**src/rtl/fetch_pkg.sv**
```systemverilog
// rtl/fetch_pkg.sv - shared types and constants for the instruction fetch sequencer
package fetch_pkg;

    typedef enum logic [1:0] {
        IDLE  = 2'd0,
        FETCH = 2'd1,
        HOLD  = 2'd2,
        ERR   = 2'd3
    } fetch_state_e;

    localparam logic [31:0] PC_INC           = 32'd4;
    localparam int          JUMP_HI_BITS     = 4;
    localparam logic [31:0] RESET_PC_DEFAULT = 32'h0000_0000;

endpackage

```
**src/rtl/next_pc_calc.sv**
```systemverilog
// rtl/next_pc_calc.sv - combinational next-PC selection: branch over jump over pc+4
module next_pc_calc
    import fetch_pkg::*;
(
    input  logic [31:0] pc,
    input  logic        branch,
    input  logic        zero,
    input  logic        jump,
    input  logic [15:0] br_imm,
    input  logic [25:0] j_target,
    output logic [31:0] next_pc
);

    logic [31:0] pc4;
    logic [31:0] br_dest;
    logic [31:0] j_dest;

    assign pc4     = pc + PC_INC;
    assign br_dest = pc4 + {{14{br_imm[15]}}, br_imm, 2'b00};
    // Jump keeps the region bits of the sequential PC.
    assign j_dest  = {pc4[31:32-JUMP_HI_BITS], j_target, 2'b00};

    always_comb begin
        next_pc = pc4;
        if (branch && zero) begin
            next_pc = br_dest;
        end else if (jump) begin
            next_pc = j_dest;
        end
    end

endmodule

```
**src/rtl/fetch_sequencer.sv**
```systemverilog
// rtl/fetch_sequencer.sv - PC owner and req/ack fetch FSM with watchdog
// Optional FETCH_PERF_EN adds fetch and stall performance counters.
module fetch_sequencer
    import fetch_pkg::*;
#(
    parameter int          ADDR_W   = 32,
    parameter logic [31:0] RESET_PC = RESET_PC_DEFAULT,
    parameter int          MAX_WAIT = 15
) (
    input  logic              clk,
    input  logic              rst_n,
    output logic              imem_req,
    output logic [ADDR_W-1:0] imem_addr,
    input  logic              imem_ack,
    input  logic [31:0]       imem_rdata,
    output logic [31:0]       instr,
    output logic              instr_valid,
    input  logic              stall,
    input  logic              branch,
    input  logic              zero,
    input  logic              jump,
    input  logic [15:0]       br_imm,
    input  logic [25:0]       j_target,
    output logic [ADDR_W-1:0] pc,
`ifdef FETCH_PERF_EN
    output logic [31:0]       perf_fetch_cnt,
    output logic [31:0]       perf_stall_cnt,
`endif
    output logic              fetch_err
);

    localparam int WCNT_W = $clog2(MAX_WAIT + 1);

    fetch_state_e      state_q, state_d;
    logic [31:0]       pc_q, pc_d;
    logic [31:0]       instr_q, instr_d;
    logic [WCNT_W-1:0] wait_cnt_q, wait_cnt_d;
    logic [31:0]       next_pc;

    next_pc_calc u_next_pc (
        .pc       (pc_q),
        .branch   (branch),
        .zero     (zero),
        .jump     (jump),
        .br_imm   (br_imm),
        .j_target (j_target),
        .next_pc  (next_pc)
    );

    always_ff @(posedge clk or negedge rst_n) begin
        if (!rst_n) begin
            state_q    <= IDLE;
            pc_q       <= RESET_PC;
            instr_q    <= 32'd0;
            wait_cnt_q <= '0;
        end else begin
            state_q    <= state_d;
            pc_q       <= pc_d;
            instr_q    <= instr_d;
            wait_cnt_q <= wait_cnt_d;
        end
    end

    always_comb begin
        state_d    = state_q;
        pc_d       = pc_q;
        instr_d    = instr_q;
        wait_cnt_d = wait_cnt_q;
        case (state_q)
            IDLE: begin
                state_d = FETCH;
            end
            FETCH: begin
                if (imem_ack) begin
                    instr_d    = imem_rdata;
                    wait_cnt_d = '0;
                    state_d    = HOLD;
                end else begin
                    wait_cnt_d = wait_cnt_q + WCNT_W'(1);
                    // Counter reaches MAX_WAIT on this edge: req was high MAX_WAIT cycles.
                    if (wait_cnt_q == WCNT_W'(MAX_WAIT - 1)) begin
                        state_d = ERR;
                    end
                end
            end
            HOLD: begin
                if (!stall) begin
                    pc_d    = next_pc;
                    state_d = FETCH;
                end
            end
            ERR: begin
                state_d = ERR;
            end
            default: begin
                state_d = IDLE;
            end
        endcase
    end

    // Outputs decode from registered state so reset drops them asynchronously.
    assign imem_req    = (state_q == FETCH);
    assign imem_addr   = pc_q;
    assign instr       = instr_q;
    assign instr_valid = (state_q == HOLD);
    assign pc          = pc_q;
    assign fetch_err   = (state_q == ERR);

`ifdef FETCH_PERF_EN
    logic [31:0] perf_fetch_q, perf_stall_q;

    always_ff @(posedge clk or negedge rst_n) begin
        if (!rst_n) begin
            perf_fetch_q <= 32'd0;
            perf_stall_q <= 32'd0;
        end else begin
            if (state_q == FETCH && imem_ack) begin
                perf_fetch_q <= perf_fetch_q + 32'd1;
            end
            if (state_q == HOLD && stall) begin
                perf_stall_q <= perf_stall_q + 32'd1;
            end
        end
    end

    assign perf_fetch_cnt = perf_fetch_q;
    assign perf_stall_cnt = perf_stall_q;
`endif

endmodule

```
**config.mk**
```make
export PLATFORM = ihp-sg13g2
export DESIGN_NAME = fetch_sequencer
export DESIGN_NICKNAME = d
export VERILOG_FILES = /design/src/rtl/fetch_pkg.sv /design/src/rtl/next_pc_calc.sv /design/src/rtl/fetch_sequencer.sv
export SDC_FILE = /design/constraint.sdc
export NUM_CORES = 1
export LEC_CHECK = 0
export BUFFER_PORTS_ARGS = -buffer_cell sg13g2_buf_2
export CORE_MARGIN = 35
export CORE_UTILIZATION = 50
export CTS_CLUSTER_DIAMETER = 50
export CTS_CLUSTER_SIZE = 7
export DETAILED_ROUTE_END_ITERATION = 7
export PLACE_DENSITY_LB_ADDON = 0.15
export SLEW_MARGIN = 30
export SYNTH_ARGS = -nofsm -noshare
export SYNTH_HDL_FRONTEND = slang
export SYNTH_HIERARCHICAL = 1
export SYNTH_SLANG_ARGS = --single-unit
```
**constraint.sdc**
```tcl
create_clock -name clk -period 2.7 [get_ports clk]
set_input_delay 0.54 -clock clk [delete_from_list [all_inputs] [get_ports clk]]
set_output_delay 0.54 -clock clk [all_outputs]
set_load 0.02 [all_outputs]
```
Word-level counts from Yosys, hierarchy flattened --
Index checks and enable logic that the tools add are counted. W data, S select, Z words.
Operators by class: add/sub/neg operators 3, eq/ne operators 6, mux-type cells 7, bitwise logic cells 1, reduce and logical (&&, ||, !) cells 5
Operators by type and width (count):
- $add A32 B3 Y32 const B | 1
- $add A32 B32 Y32 | 1
- $mux W32 | 1
- $mux W28 | 1
- $pmux W2 S4 | 1
- $mux W2 | 3
- $reduce_and A2 Y1 | 3
- $add A4 B1 Y4 const B | 1
- $eq A2 B2 Y1 const B | 2
- $eq A4 B4 Y1 const B | 1
- $mux W4 | 1
- $ne A3 B1 Y1 const B | 1
- $eq A2 B1 Y1 const B | 1
- $logic_not A2 Y1 | 1
- $ne A2 B2 Y1 const B | 1
- $logic_and A1 B1 Y1 | 1
- $not A1 Y1 | 1
Word-level totals: register bits 70, bits of input ports 81, output and inout bits 99, word-level logic and storage cells 26

Logic depth before layout (Yosys ltp) --
Gate-level depths: netlist of run 1.
word-level depth 4, depth in mapped cells 18, mapped depth without buffers 14

Cells and area by module --
The synthesis of run 1 kept the hierarchy.
By module, submodules not included:
- fetch_sequencer | instances 1, cells each 200, area each 5399.7 µm², sequential area each 3429.2 µm²
- next_pc_calc | instances 1, cells each 528, area each 5337.5 µm², sequential area each 0.0 µm²

Worst setup path before layout of run 1 --
Ideal clock, no wire load.
path kind input to register, from in br_imm[2], to reg pc_q[31] (netlist: imem_addr[31]), setup time 0.122 ns, arrival 2.467 ns, required time 2.578 ns, slack 0.110 ns, stages 15, buffers on the path 1, cells stage by stage buf_1 -> a21oi_1 -> a221oi_1 -> a21o_1 -> nand4_1 -> a221oi_1 -> nor4_1 -> nor3_2 -> o21ai_1 -> a221oi_1 -> nand3b_1 -> a221oi_1 -> nand2b_1 -> xnor2_1 -> mux2_1
Between the ends: longest elaborated chain between the ends 2
RTL lines:
- start, declared | line fetch_sequencer.sv:22 | input logic [15:0] br_imm,
- $add A32 B32 Y32 | line next_pc_calc.sv:19 | assign br_dest = pc4 + {{14{br_imm[15]}}, br_imm, 2'b00};
- $mux W32 | line next_pc_calc.sv:25 | if (branch && zero) begin
- via next_pc[31] | line fetch_sequencer.sv:38 | logic [31:0] next_pc;
- end signal, assigned | line fetch_sequencer.sv:58 | pc_q <= pc_d;
- end, declared | line fetch_sequencer.sv:35 | logic [31:0] pc_q, pc_d;
The timed path passes the listed nets, and every way through them passes these cells. A chain may end at the register's enable or synchronous reset.

Final worst setup path of run 1 --
from reg pc_q[5] (netlist: imem_addr[5]), to reg pc_q[25] (netlist: imem_addr[25])
Between the ends: longest elaborated chain between the ends 3, elaborated cells between the ends (all ways) 4, those cells by class add/sub (2); mux (2)
RTL lines:
- $add A32 B3 Y32 * | line next_pc_calc.sv:18 | assign pc4 = pc + PC_INC;
- $add A32 B32 Y32 / $mux W28 (equally long branches) | line next_pc_calc.sv:19, next_pc_calc.sv:27
- $mux W32 * | line next_pc_calc.sv:25
- via next_pc[25] | line fetch_sequencer.sv:38
The timed path passes the listed nets; every way through them passes the cells marked *.

==> summary by stage, run 1 <==
Global routing
Summed over all layers, the global routing overflow is 0. The number of global-route vias before repair is 5954. The first global-routing pass estimated around 43000 um of wire.

In the global route stage, overall resource usage came out at approximately 8%. Entering global routing, the biggest net connects 17 pins. The number of antenna violations at the first check in global routing is 0.

Clock tree
The maximum number of buffers from clock root to sink is 2. The TritonCTS clock tree is built. The later pin in the worst-skew pair is clocked with a latency of 290 ps. TritonCTS created 17 clock buffers. For this design, the sink count on the clock tree is 70. The tree is rooted in a sg13g2_buf_8. The quantity of hold-fixing buffers added after cts is 0. Clock-pin slew was measured on the worst setup and hold paths at roughly 30 ps. The number of levels the H-tree was split into is 4.

Layout
The sequential cell area is 0.00343 sq mm. The repair_antennas step left the layout with diodes totalling 0. The area of combinational cells with multiple inputs is roughly 0.0061 sq mm.

Of the cells placed in the final design, the portion with a size suffix greater than 1 is between 20% and 30%. The count of filler cells inserted in the layout is 1187. The final-stage net count is roughly 1000.

The finished layout holds a little under 1000 standard cells, fillers aside. The core utilization of the finished layout is roughly 62%. Relative to the synthesized area, the layout overhead comes to 22.0%.

Placement
Input and output buffers added on the ports amount to around 180. The congestion estimate from routability-driven global placement came to about 0.56. In this run, placement finished with an instance count of about 940. Summed over all nets, the half-perimeter wirelength after detailed placement is 24300 um. The pre-CTS setup slack is -36.7 ps.

STA
For the final database, setup skew stands at between 10 and 15 ps. The total of endpoints with negative setup slack in the final report is 0. The max-fanout violation count is 1.

Setup repair after global routing could not meet its margin everywhere. For the pin with the worst max-slew slack, the measured transition is 284 ps. For this run, the top clock speed supported by timing is 390 MHz. The final worst-path setup slack is ~140 ps. The number of endpoints with negative hold slack in the final report is 0. On the final layout, the worst hold slack is about 320 ps. The worst path in the final design needs a cycle of roughly 2600 ps, including I/O delays and setup. The worst slew margin relative to its limit is between 80% and 90%. The number of pins with negative max-slew slack in the final report came to 0. The final worst-path cycle share is a little over nine tenths.

Yosys
The Yosys warning count is 4. The number of nets in the synthesized netlist is 809. The dominant cell by count in the synthesized netlist is sg13g2_mux2_1. The count of cell types in the netlist is 38. The flip-flop and latch count after synthesis is 70. The largest total area in the synthesized netlist belongs to sg13g2_dfrbpq_1. In the synthesized netlist, the number of instances is 728. The register area share after synthesis is 31.9%. The fraction of post-synthesis cell area in the top cell type by area is a little under a third. The commonest cells after synthesis are 76 x sg13g2_mux2_1, 70 x sg13g2_dfrbpq_1, 61 x sg13g2_nor2_1. After synthesis, the cell types taking the most area are sg13g2_dfrbpq_1 32%, sg13g2_mux2_1 13%, sg13g2_xnor2_1 6.1%. The synthesized area divided by synthesized cell count is between 10 and 15 sq um. The dominant register cell in the synthesized netlist is sg13g2_dfrbpq_1. The summed instance area of the synthesized netlist is about 0.011 sq mm.

Floorplanning
Row generation in the floorplan step produced 38 rows. The number of top-level design ports is 180. The die outline area is between 0.04 and 0.05 sq mm.

In this run the vertical extent of the chip is approximately 220 um. The floorplan step set the die width to 217 um. The flow inserted 0 tap cells. The floorplan step defined a core boundary enclosing about 0.021 sq mm.

The starting utilization of the core area is between 50 and 60%.

Routing
The Metal2 routed wirelength after detailed routing is approximately 16000 um. The routed length per instance is between 20 and 30 um. Wire segments on Metal3 add up to between 10000 and 15000 um in the final route. The detailed-routed wire length on Metal4 is 818 um. Wires add up to roughly 29000 um. The residual antenna-violating net count after detailed routing is 0.

The number of iterations in the first detailed-routing pass is 4. The DRC violations left is 0. The final route contains just under 6000 vias. The ratio of routed vias to standard cells is approximately 6. The violation count after the first detailed-route iteration is ~350.

Power and ir drop
The standby leakage power is around 560 nW. The worst supply voltage drop on vdd is roughly 6.7 mV. The completed layout was analyzed and its total power is approximately 6.5 mW.

Power spread over the standard cell area amounts to around 500 mW/mm^2.

Status
The flow ran to the end, but the final reports show violations. The checks that failed: fanout limit.

Worst setup path
The setup path with the least slack is of type reg -> reg. The critical path endpoint category is a register. The peak fanout along the critical path is 7. The data required time of the critical path is 2870 ps. Across all register-to-register paths, the minimum setup slack is roughly 140 ps. The worst setup path is launched from a register. The arrival time reported for the critical path endpoint is 2740 ps.

Min path
The min-delay analysis places its worst path in the category reg -> reg.

Run
Across the run, the number of max-cap violations was 0.
-- report_power, final --
group | internal, mW | switching, mW
registers | 2.05 | 0.285
logic | 1.29 | 1.63
clock network | 0.896 | 0.376
-- flip-flops by register name, indices dropped and copies added, names as in the netlist --
register,cells
state_q,2
wait_cnt_q,4
imem_addr,32
instr,32
-- cells in the final DEF, fill, tap and decap left out, drive strengths merged --
| master | Yosys | layout |
|---|---|---|
| and4 | 3 | 3 |
| nor2b | 7 | 7 |
| nand3b | 5 | 5 |
| xnor2 | 45 | 45 |
| nand4 | 13 | 13 |
| nor2 | 62 | 62 |
| or4 | 5 | 5 |
| nand2 | 53 | 53 |
| a22oi | 11 | 11 |
| and3 | 4 | 4 |
| inv | 30 | 40 |
| dfrbpq | 70 | 70 |
| nand3 | 27 | 27 |
| a21oi | 49 | 49 |
| mux2 | 78 | 78 |
| o21ai | 60 | 60 |
| and2 | 20 | 20 |
| nor3 | 16 | 16 |
| buf | 86 | 321 |
| nand2b | 11 | 11 |
| nor4 | 14 | 14 |
| or2 | 10 | 10 |
| a221oi | 18 | 18 |
| a21o | 13 | 13 |
| or3 | 3 | 3 |
| xor2 | 15 | 15 |
-- worst max-delay path, cell delays in order, from the launching register on --
cell	delay (ps)
sg13g2_dfrbpq_1	220
sg13g2_nand4_1	160
sg13g2_buf_4	130
sg13g2_buf_4	100
sg13g2_or4_1	230
sg13g2_a22oi_1	100
sg13g2_nand3_1	170
sg13g2_buf_1	120
sg13g2_nand2_1	40
sg13g2_a21oi_1	80
sg13g2_nor3_2	160
sg13g2_o21ai_1	120
sg13g2_buf_1	90
sg13g2_nand2b_1	110
sg13g2_or4_1	220
sg13g2_nand3_1	60
sg13g2_a21oi_1	60
sg13g2_nor3_1	150
sg13g2_mux2_1	130
-- stage by stage --
stage	setup TNS, ps	instance area (sq um)
final	0	13100
after global routing	-1.67	13100
after CTS	0	13000
after detailed placement	-99.5	12200
after global placement	0	12200
after floorplan	0	10700
-- cell families after synthesis --
group                  synth area share (%)
AND/OR/NAND/NOR                        21.4
AO/OA/AOI/OAI                          14.3
multiplexers                           13.2
XOR/XNOR                               8.11
buffers and inverters                  11.1
flip-flops                             31.9
-- per-layer routing --
metal | track usage (%) | part of all wire (%) | vias up
Metal4 | 0 | 2.8 | 0
Metal2 | 20.4 | 55 | 2769
Metal1 | - | - | 3051
Metal3 | 12.0 | 42 | 146
Metal5 | 0 | 0 | -
-- final cells by class --
class                      instances  area share, %
sequential                        70           26.2
timing repair buffer             304           19.6
multi-input combinational        542           46.8
clock buffer                      17           5.72
clock inverter                    10          0.416
inverter                          30           1.29
-- what timing repair did --
| item | 4_1_cts | 5_1_grt |
|---|---|---|
| resized for setup | 0 | 3 |
| setup endpoints to repair | 0 | 15 |
| setup buffers | 0 | 10 |
-- final timing paths --
check | depth (start not counted) | startpoint | end
max in group asynchronous | 4 | rst_n | imem_addr[26]
worst min-delay path | 1 | instr[8] | instr[8]
worst min register to register | 1 | instr[8] | instr[8]
worst max register to register | 18 | imem_addr[5] | imem_addr[25]
min in group asynchronous | 1 | rst_n | imem_addr[18]
worst max-delay path | 18 | imem_addr[5] | imem_addr[25]
Note: power is estimated with default switching activity, not from simulation.
==> inputs of run 2 (changes only) <==
REMOVE_ABC_BUFFERS = 1   (was unset)
==> summary by stage, run 2 (same netlist as run 1, synthesis figures left out) <==
Routing
The routed length per instance is between 30 and 40 um. The routed design uses about 1200 um of Metal4 wire. The routed wire length is between 20000 and 30000 um. The Metal2 routed wirelength after detailed routing is roughly 14000 um. The routed layout has 6044 vias.

The violation count after the first detailed-route iteration is approximately 370. The residual antenna-violating net count after detailed routing is 0. The amount of wire on Metal3 after detailed routing is 14100 um.

For this run, the detailed router's first-pass iteration total came to 5. The DRC violations left is 0. The ratio of routed vias to standard cells is between 6 and 7.

Power and ir drop
The share of total power in sequential cells is a little over a third. The internal portion of total power is between 4 and 5 mW. The analysis attributes to cell leakage a power of approximately 580 nW. The part of the power in combinational logic is between 40% and 50%. In this run the power density over the cells is approximately 500 mW/mm^2.

VDD sags by at most 11.6 mV. The share of total power consumed by net switching is a little over a third. The share of total power dissipated in the clock network is 19.6%. The net switching power is 2.33 mW. The power after layout is roughly 6.6 mW.

Placement
After detailed placement, the total cell area comes to between 0.01 and 0.015 sq mm. OpenSTA, run right after detailed placement, puts the worst setup slack at -34.9 ps. During placement, the flow inserted port buffers numbering around 180. The placed cell count is about 920.

The weighted congestion at the end of routability-driven global placement is between 0.6 and 0.7. The HPWL after detailed placement is between 20000 and 25000 um.

Clock tree
The TritonCTS clock tree is built. The clock-pin slew of the registers on the worst-case setup and hold paths is about 30 ps. At the later pin of the worst-skew pair, clock insertion delay measures 300 ps. The number of buffers inserted during clock tree synthesis is 17. The H-tree was split into 4 levels. Clock tree synthesis found a total of 70 sinks. The clock passes through at most 2 buffers. The root buffer cell chosen for the clock tree is sg13g2_buf_8.

Layout
The library cells used most frequently in the layout, excluding fill and tap cells, are 189 x sg13g2_buf_2, 110 x sg13g2_buf_1, 76 x sg13g2_mux2_1. The final-stage net count is 1043. The number of antenna cells inserted is 0.

The count of filler cells inserted in the layout is about 1100. The post-route standard cell area excluding fillers is approximately 0.013 sq mm. For this run, the number of standard cells in the final layout without fillers is 970. The sequential cell area is between 0.003 and 0.004 sq mm.

The fraction of final layout cells with drive strength greater than 1 is 24.2%. The library cell used most frequently in the layout, excluding fill and tap cells, is sg13g2_buf_2. The synthesis-to-finish area growth is 22.4%. In the final layout, the multi-input gates occupy just over 0.006 sq mm.

Floorplanning
The starting utilization of the core area is around half. The height of the die is 217 um. After floorplanning, the core was sized to cover between 0.02 and 0.025 sq mm. The number of top-level design ports is 180. The die covers ~0.047 sq mm. The die outline width is between 200 and 250 um. The placement row count is 38.

The number of tap cells inserted is 0.

Global routing
Entering global routing, the biggest net connects 17 pins. The number of global-route vias before repair is slightly below 6000. Global routing used between 7 and 8% of the available tracks.

The first global-routing pass estimated about 43000 um of wire. The remaining global-route overflow is 0. The number of antenna violations at the first check in global routing is 0.

STA
The final period demand of the worst path is between 2000 and 3000 ps. The final worst-path setup slack is roughly 170 ps. The number of pins with negative max-slew slack in the final report is 0.

For the final routed database, the setup TNS stands at 0 ps. Measured against its own limit, the worst slew margin works out to about nine tenths. For the pin with the worst max-slew slack, the measured transition is between 200 and 300 ps. The setup clock skew after layout is between 10 and 15 ps. Setup repair after global routing could not meet its margin everywhere. Setup violations remaining at the end of the flow were counted as 0. The number of endpoints with negative hold slack in the final report was 0. Dividing the final minimum period by the clock period gives 93.6%. The highest attainable clock frequency is roughly 400 MHz. The max-fanout violation count is 1.

Min path
The path class of the lowest-slack min-delay path is reg -> reg. Counting instances, the worst hold path has a depth of 1. The worst min-delay path endpoint is instr[2].

The startpoint of the worst hold path is instr[2].

Worst setup path
The minimum setup slack among reg-to-reg paths is between 150 and 200 ps. Of all nets on the critical path, the largest fanout is 7. In this run the critical register-to-register path is launched from imem_addr[2]. STA puts the critical path data arrival time at 2710 ps.

STA classifies the critical path startpoint as a register. The data required time of the critical path is 2880 ps. The worst-case reg-to-reg path depth is 18.

The critical path endpoint category is a register. The category of the critical setup timing path is reg -> reg. The endpoint identified for the worst register-to-register timing path is imem_addr[25].

Run
The tool flagged a number of max-cap violations equal to 0.

Status
The final reports fail on fanout limit. The flow ran to the end, but the final reports show violations.
## run 2: changes by cell type in the layout (fill, tap and decap cells not counted), sizes merged
cell  change
buf       -3
## run 2: through the flow
step | hold WS (ps) | util (%)
6_report | 318 | 62.5
5_1_grt | 327 | 62.5
4_1_cts | 320 | 61.5
3_5_place_dp | 310 | 57.6
3_3_place_gp | 308 | 57.6
2_1_floorplan | 299 | -
## run 2: cell type report
cell class | count | share of cell area, %
multi-input cells | 542 | 47.1
flip-flops and latches | 70 | 26.1
repair buffers | 301 | 19.4
clock buffers | 17 | 5.70
inverters | 30 | 1.28
clock inverters | 10 | 0.414
## run 2: how the worst max path moves through the flow
| stage | start | endpoint |
|---|---|---|
| floorplan | imem_addr[4] | imem_addr[26] |
| global placement | br_imm[0] | imem_addr[21] |
| detailed placement | br_imm[0] | imem_addr[21] |
| CTS | imem_addr[3] | imem_addr[21] |
| global route | imem_addr[2] | imem_addr[25] |
| finish | imem_addr[2] | imem_addr[25] |
## run 2: worst max-delay path: stages, from the launching register on
cell	delay, ps
sg13g2_dfrbpq_2	210
sg13g2_nand4_1	190
sg13g2_buf_8	140
sg13g2_buf_2	90
sg13g2_or4_1	220
sg13g2_a22oi_1	110
sg13g2_nand3_1	150
sg13g2_buf_2	120
sg13g2_nand2_1	50
sg13g2_a21oi_2	60
sg13g2_nor3_2	170
sg13g2_o21ai_1	110
sg13g2_buf_1	90
sg13g2_nand2b_1	120
sg13g2_or4_1	220
sg13g2_buf_1	80
sg13g2_a21oi_1	100
sg13g2_nor3_2	60
sg13g2_mux2_1	110
## run 2: what timing repair did
action                                  CTS  global route
endpoints found under the setup margin    3            15
setup buffers                             3            16
hold buffers                              0             0
pin swaps                                 2            20
resized for setup                         0            17
## run 2: power by group through the flow
stage	registers [mW]	clock network, mW	logic, mW
3_3_place_gp	2.31	0	2.86
2_1_floorplan	2.72	0	1.36
4_1_cts	2.32	1.30	2.91
6_report	2.32	1.29	2.97
3_5_place_dp	2.33	0	2.89
5_1_grt	2.37	1.35	3.21
## run 2: routing by layer
metal | part of all wire (%) | vias up | global-route usage, %
Metal3 | 47 | 202 | 13.7
Metal2 | 48 | 2797 | 18.7
Metal5 | 0.091 | - | 0
Metal4 | 4.1 | 5 | 0
Metal1 | - | 3040 | -
==> inputs of run 3 (changes only) <==
CORE_UTILIZATION = 30   (was 50)
==> summary by stage, run 3 (same netlist as run 1, synthesis figures left out) <==
Clock tree
The TritonCTS clock tree is built. Clock latency on the worst-skew pair, taken at its later pin, is ~300 ps. The root buffer cell chosen for the clock tree is sg13g2_buf_8.

The maximum number of buffers from clock root to sink is 2. The number of hold buffers added after CTS was 0. The number of buffers inserted during clock tree synthesis is 17. Counting every sink on the clock net gives 70. The H-tree generated during clock tree synthesis spans 4 levels. Clock-pin slew was measured on the worst setup and hold paths at roughly 30 ps.

Global routing
Entering global routing, the biggest net connects 17 pins. For this run, the total global-route usage over all layers was measured as under 10%. The number of global-route vias before repair was around 6300. The remaining global-route overflow is 0. The number of antenna violations at the first check in global routing is 0. The first global-routing pass estimated 45900 um of wire.

Routing
After detailed routing, the total wire length is 32000 um. The number of iterations in the first detailed-routing pass is 4. The total via count in the routed design is 5845. The ratio of routed vias to standard cells is between 5 and 6. The detailed router finished its first iteration with ~200 violations.

After detailed routing, the average wire length per cell comes to about 33 um. The DRC violations left is 0. In this run the remaining antenna-violating nets after routing total 0.

Placement
Buffers placed on the I/O ports in this run total 179. The HPWL after detailed placement is 26800 um. The post-place instance area is 0.0122 sq mm. At the end of routability-driven placement, the weighted congestion stood at approximately 0.6.

Layout
The number of antenna cells inserted is 0. The final layout contains roughly 1000 nets. Summing all non-filler instances in the final layout gives an area of between 0.01 and 0.015 sq mm. The area growth from synthesis to layout is 22.8%. In the layout the commonest cells are 191 x sg13g2_buf_2, 113 x sg13g2_buf_1, 76 x sg13g2_mux2_1.

Leaving out fill and tap cells, the most frequent cell in the layout is sg13g2_buf_2. The fraction of final layout cells with drive strength greater than 1 is 24.5%.

STA
The clock period could shrink to ~2600 ps. Timing would allow up to around 390 MHz. Final hold analysis gives a worst-case slack of 316 ps. The number of endpoints with negative hold slack in the final report is 0.

The number of pins with negative max-slew slack in the final report came to 0. Setup repair after global routing could not meet its margin everywhere. The setup clock skew after layout is around 10 ps. The total of endpoints with negative setup slack in the final report is 0. The final worst-path cycle share is between 90% and 100%.

The slew at the pin with the worst max-slew slack is 341 ps. The worst slew margin relative to its limit is a little under 90%. The max-fanout violation count is 1.

Power and ir drop
IR analysis of the VDD net gives a maximum drop of a little over 10 mV. Dividing total power by cell area gives a power density of about 500 mW/mm^2. The standby leakage power is around 1400 nW.

Worst setup path
Data on the critical path arrives at its endpoint at ~2800 ps. The nature of the critical path startpoint is a register. Broken down by cell family, the worst path's largest delay share belongs to simple AND/OR/NAND/NOR gates.

The data required time of the critical path is roughly 2900 ps. The most repeated library cell on the critical path is sg13g2_buf_2. On the worst path, the slowest cell contributes a delay of between 200 and 300 ps. The critical path endpoint category is a register. The category of the critical setup timing path is reg -> reg. Of all nets on the critical path, the largest fanout is 8. The critical path goes through nand4_1 -> buf_4 -> nor3_2 -> buf_2 -> nand3b_1 -> nand4_1 -> a221oi_1 -> buf_2 -> nor4_2 -> nor3_2 -> o21ai_1 -> a221oi_1 -> buf_2 -> buf_1 -> nand3_1 -> nand2b_1 -> xnor2_1 -> mux2_1. The cell with the largest stage delay on the worst path is sg13g2_a221oi_1.

The combined buffer and inverter count along the critical path is 5.

Floorplanning
The initialized floorplan defines between 40 and 50 standard-cell rows. From left edge to right edge, the die measures 259 um. The die is 259 um tall. For this configuration, the core starts out at a cell density of a little under a third. 180 I/O pins were placed.

The design received a total of 0 well taps at floorplan. The die outline area is ~0.067 sq mm. In this run the standard cell core region covers around 0.035 sq mm.

Min path
The path class of the lowest-slack min-delay path is reg -> reg.

Status
The checks that failed: fanout limit. The run finished, with violations left.

Run
The number of maximum-capacitance constraint violations is 0.
-- run 3: cell types whose count changed in the layout (fill, tap and decap cells not counted), sizes merged --
cell  previous run  this run
buf            318       324
-- run 3: worst paths after layout --
path                         startpoint            end  cells after the start  slack, ps
max in group asynchronous         rst_n   imem_addr[2]                      4       1550
min                           instr[21]      instr[21]                      1        320
min reg2reg                   instr[21]      instr[21]                      1        320
max reg2reg                imem_addr[3]  imem_addr[31]                     18        110
max                        imem_addr[3]  imem_addr[31]                     18        110
min in group asynchronous         rst_n      instr[31]                      1        500
-- run 3: cell type report --
class                           instances  area, sq um
Clock buffer                           17          749
Clock inverter                         10         54.4
Fill cell                            2313        21800
Inverter                               30          169
Multi-Input combinational cell        542         6180
Sequential cell                        70         3440
Timing Repair Buffer                  307         2600
-- run 3: power by group --
part	internal [mW]	switching [mW]
Sequential	2.05	0.283
Combinational	1.30	1.65
Clock	0.897	0.404
Total	4.26	2.33
-- run 3: metal layers --
metal,share of wire [%],up-vias,routed length (um),global-route usage (%)
Metal5,0.066,-,21,0
Metal3,54,71,17300,11.9
Metal2,45,2720,14300,12.8
Metal1,-,3050,-,-
Metal4,1.1,4,359,0
-- run 3: per-stage QoR --
stage | worst slack [ps] | util, % | TNS (ps) | power, mW | std cells
3_5_place_dp | -114 | 34.9 | -1090 | 5.28 | 938
5_1_grt | -82.1 | 37.6 | -235 | 7.00 | 976
3_3_place_gp | -58.7 | 34.9 | -388 | 5.28 | 938
6_report | 111 | 37.6 | 0 | 6.59 | 976
4_1_cts | 64.8 | 37.2 | 0 | 6.60 | 965
2_1_floorplan | -302 | - | -2880 | 4.08 | 642
-- run 3: repair_timing --
| action | CTS | global route |
|---|---|---|
| resized for setup | 0 | 17 |
| setup buffers | 0 | 11 |
| setup endpoints to repair | 0 | 15 |
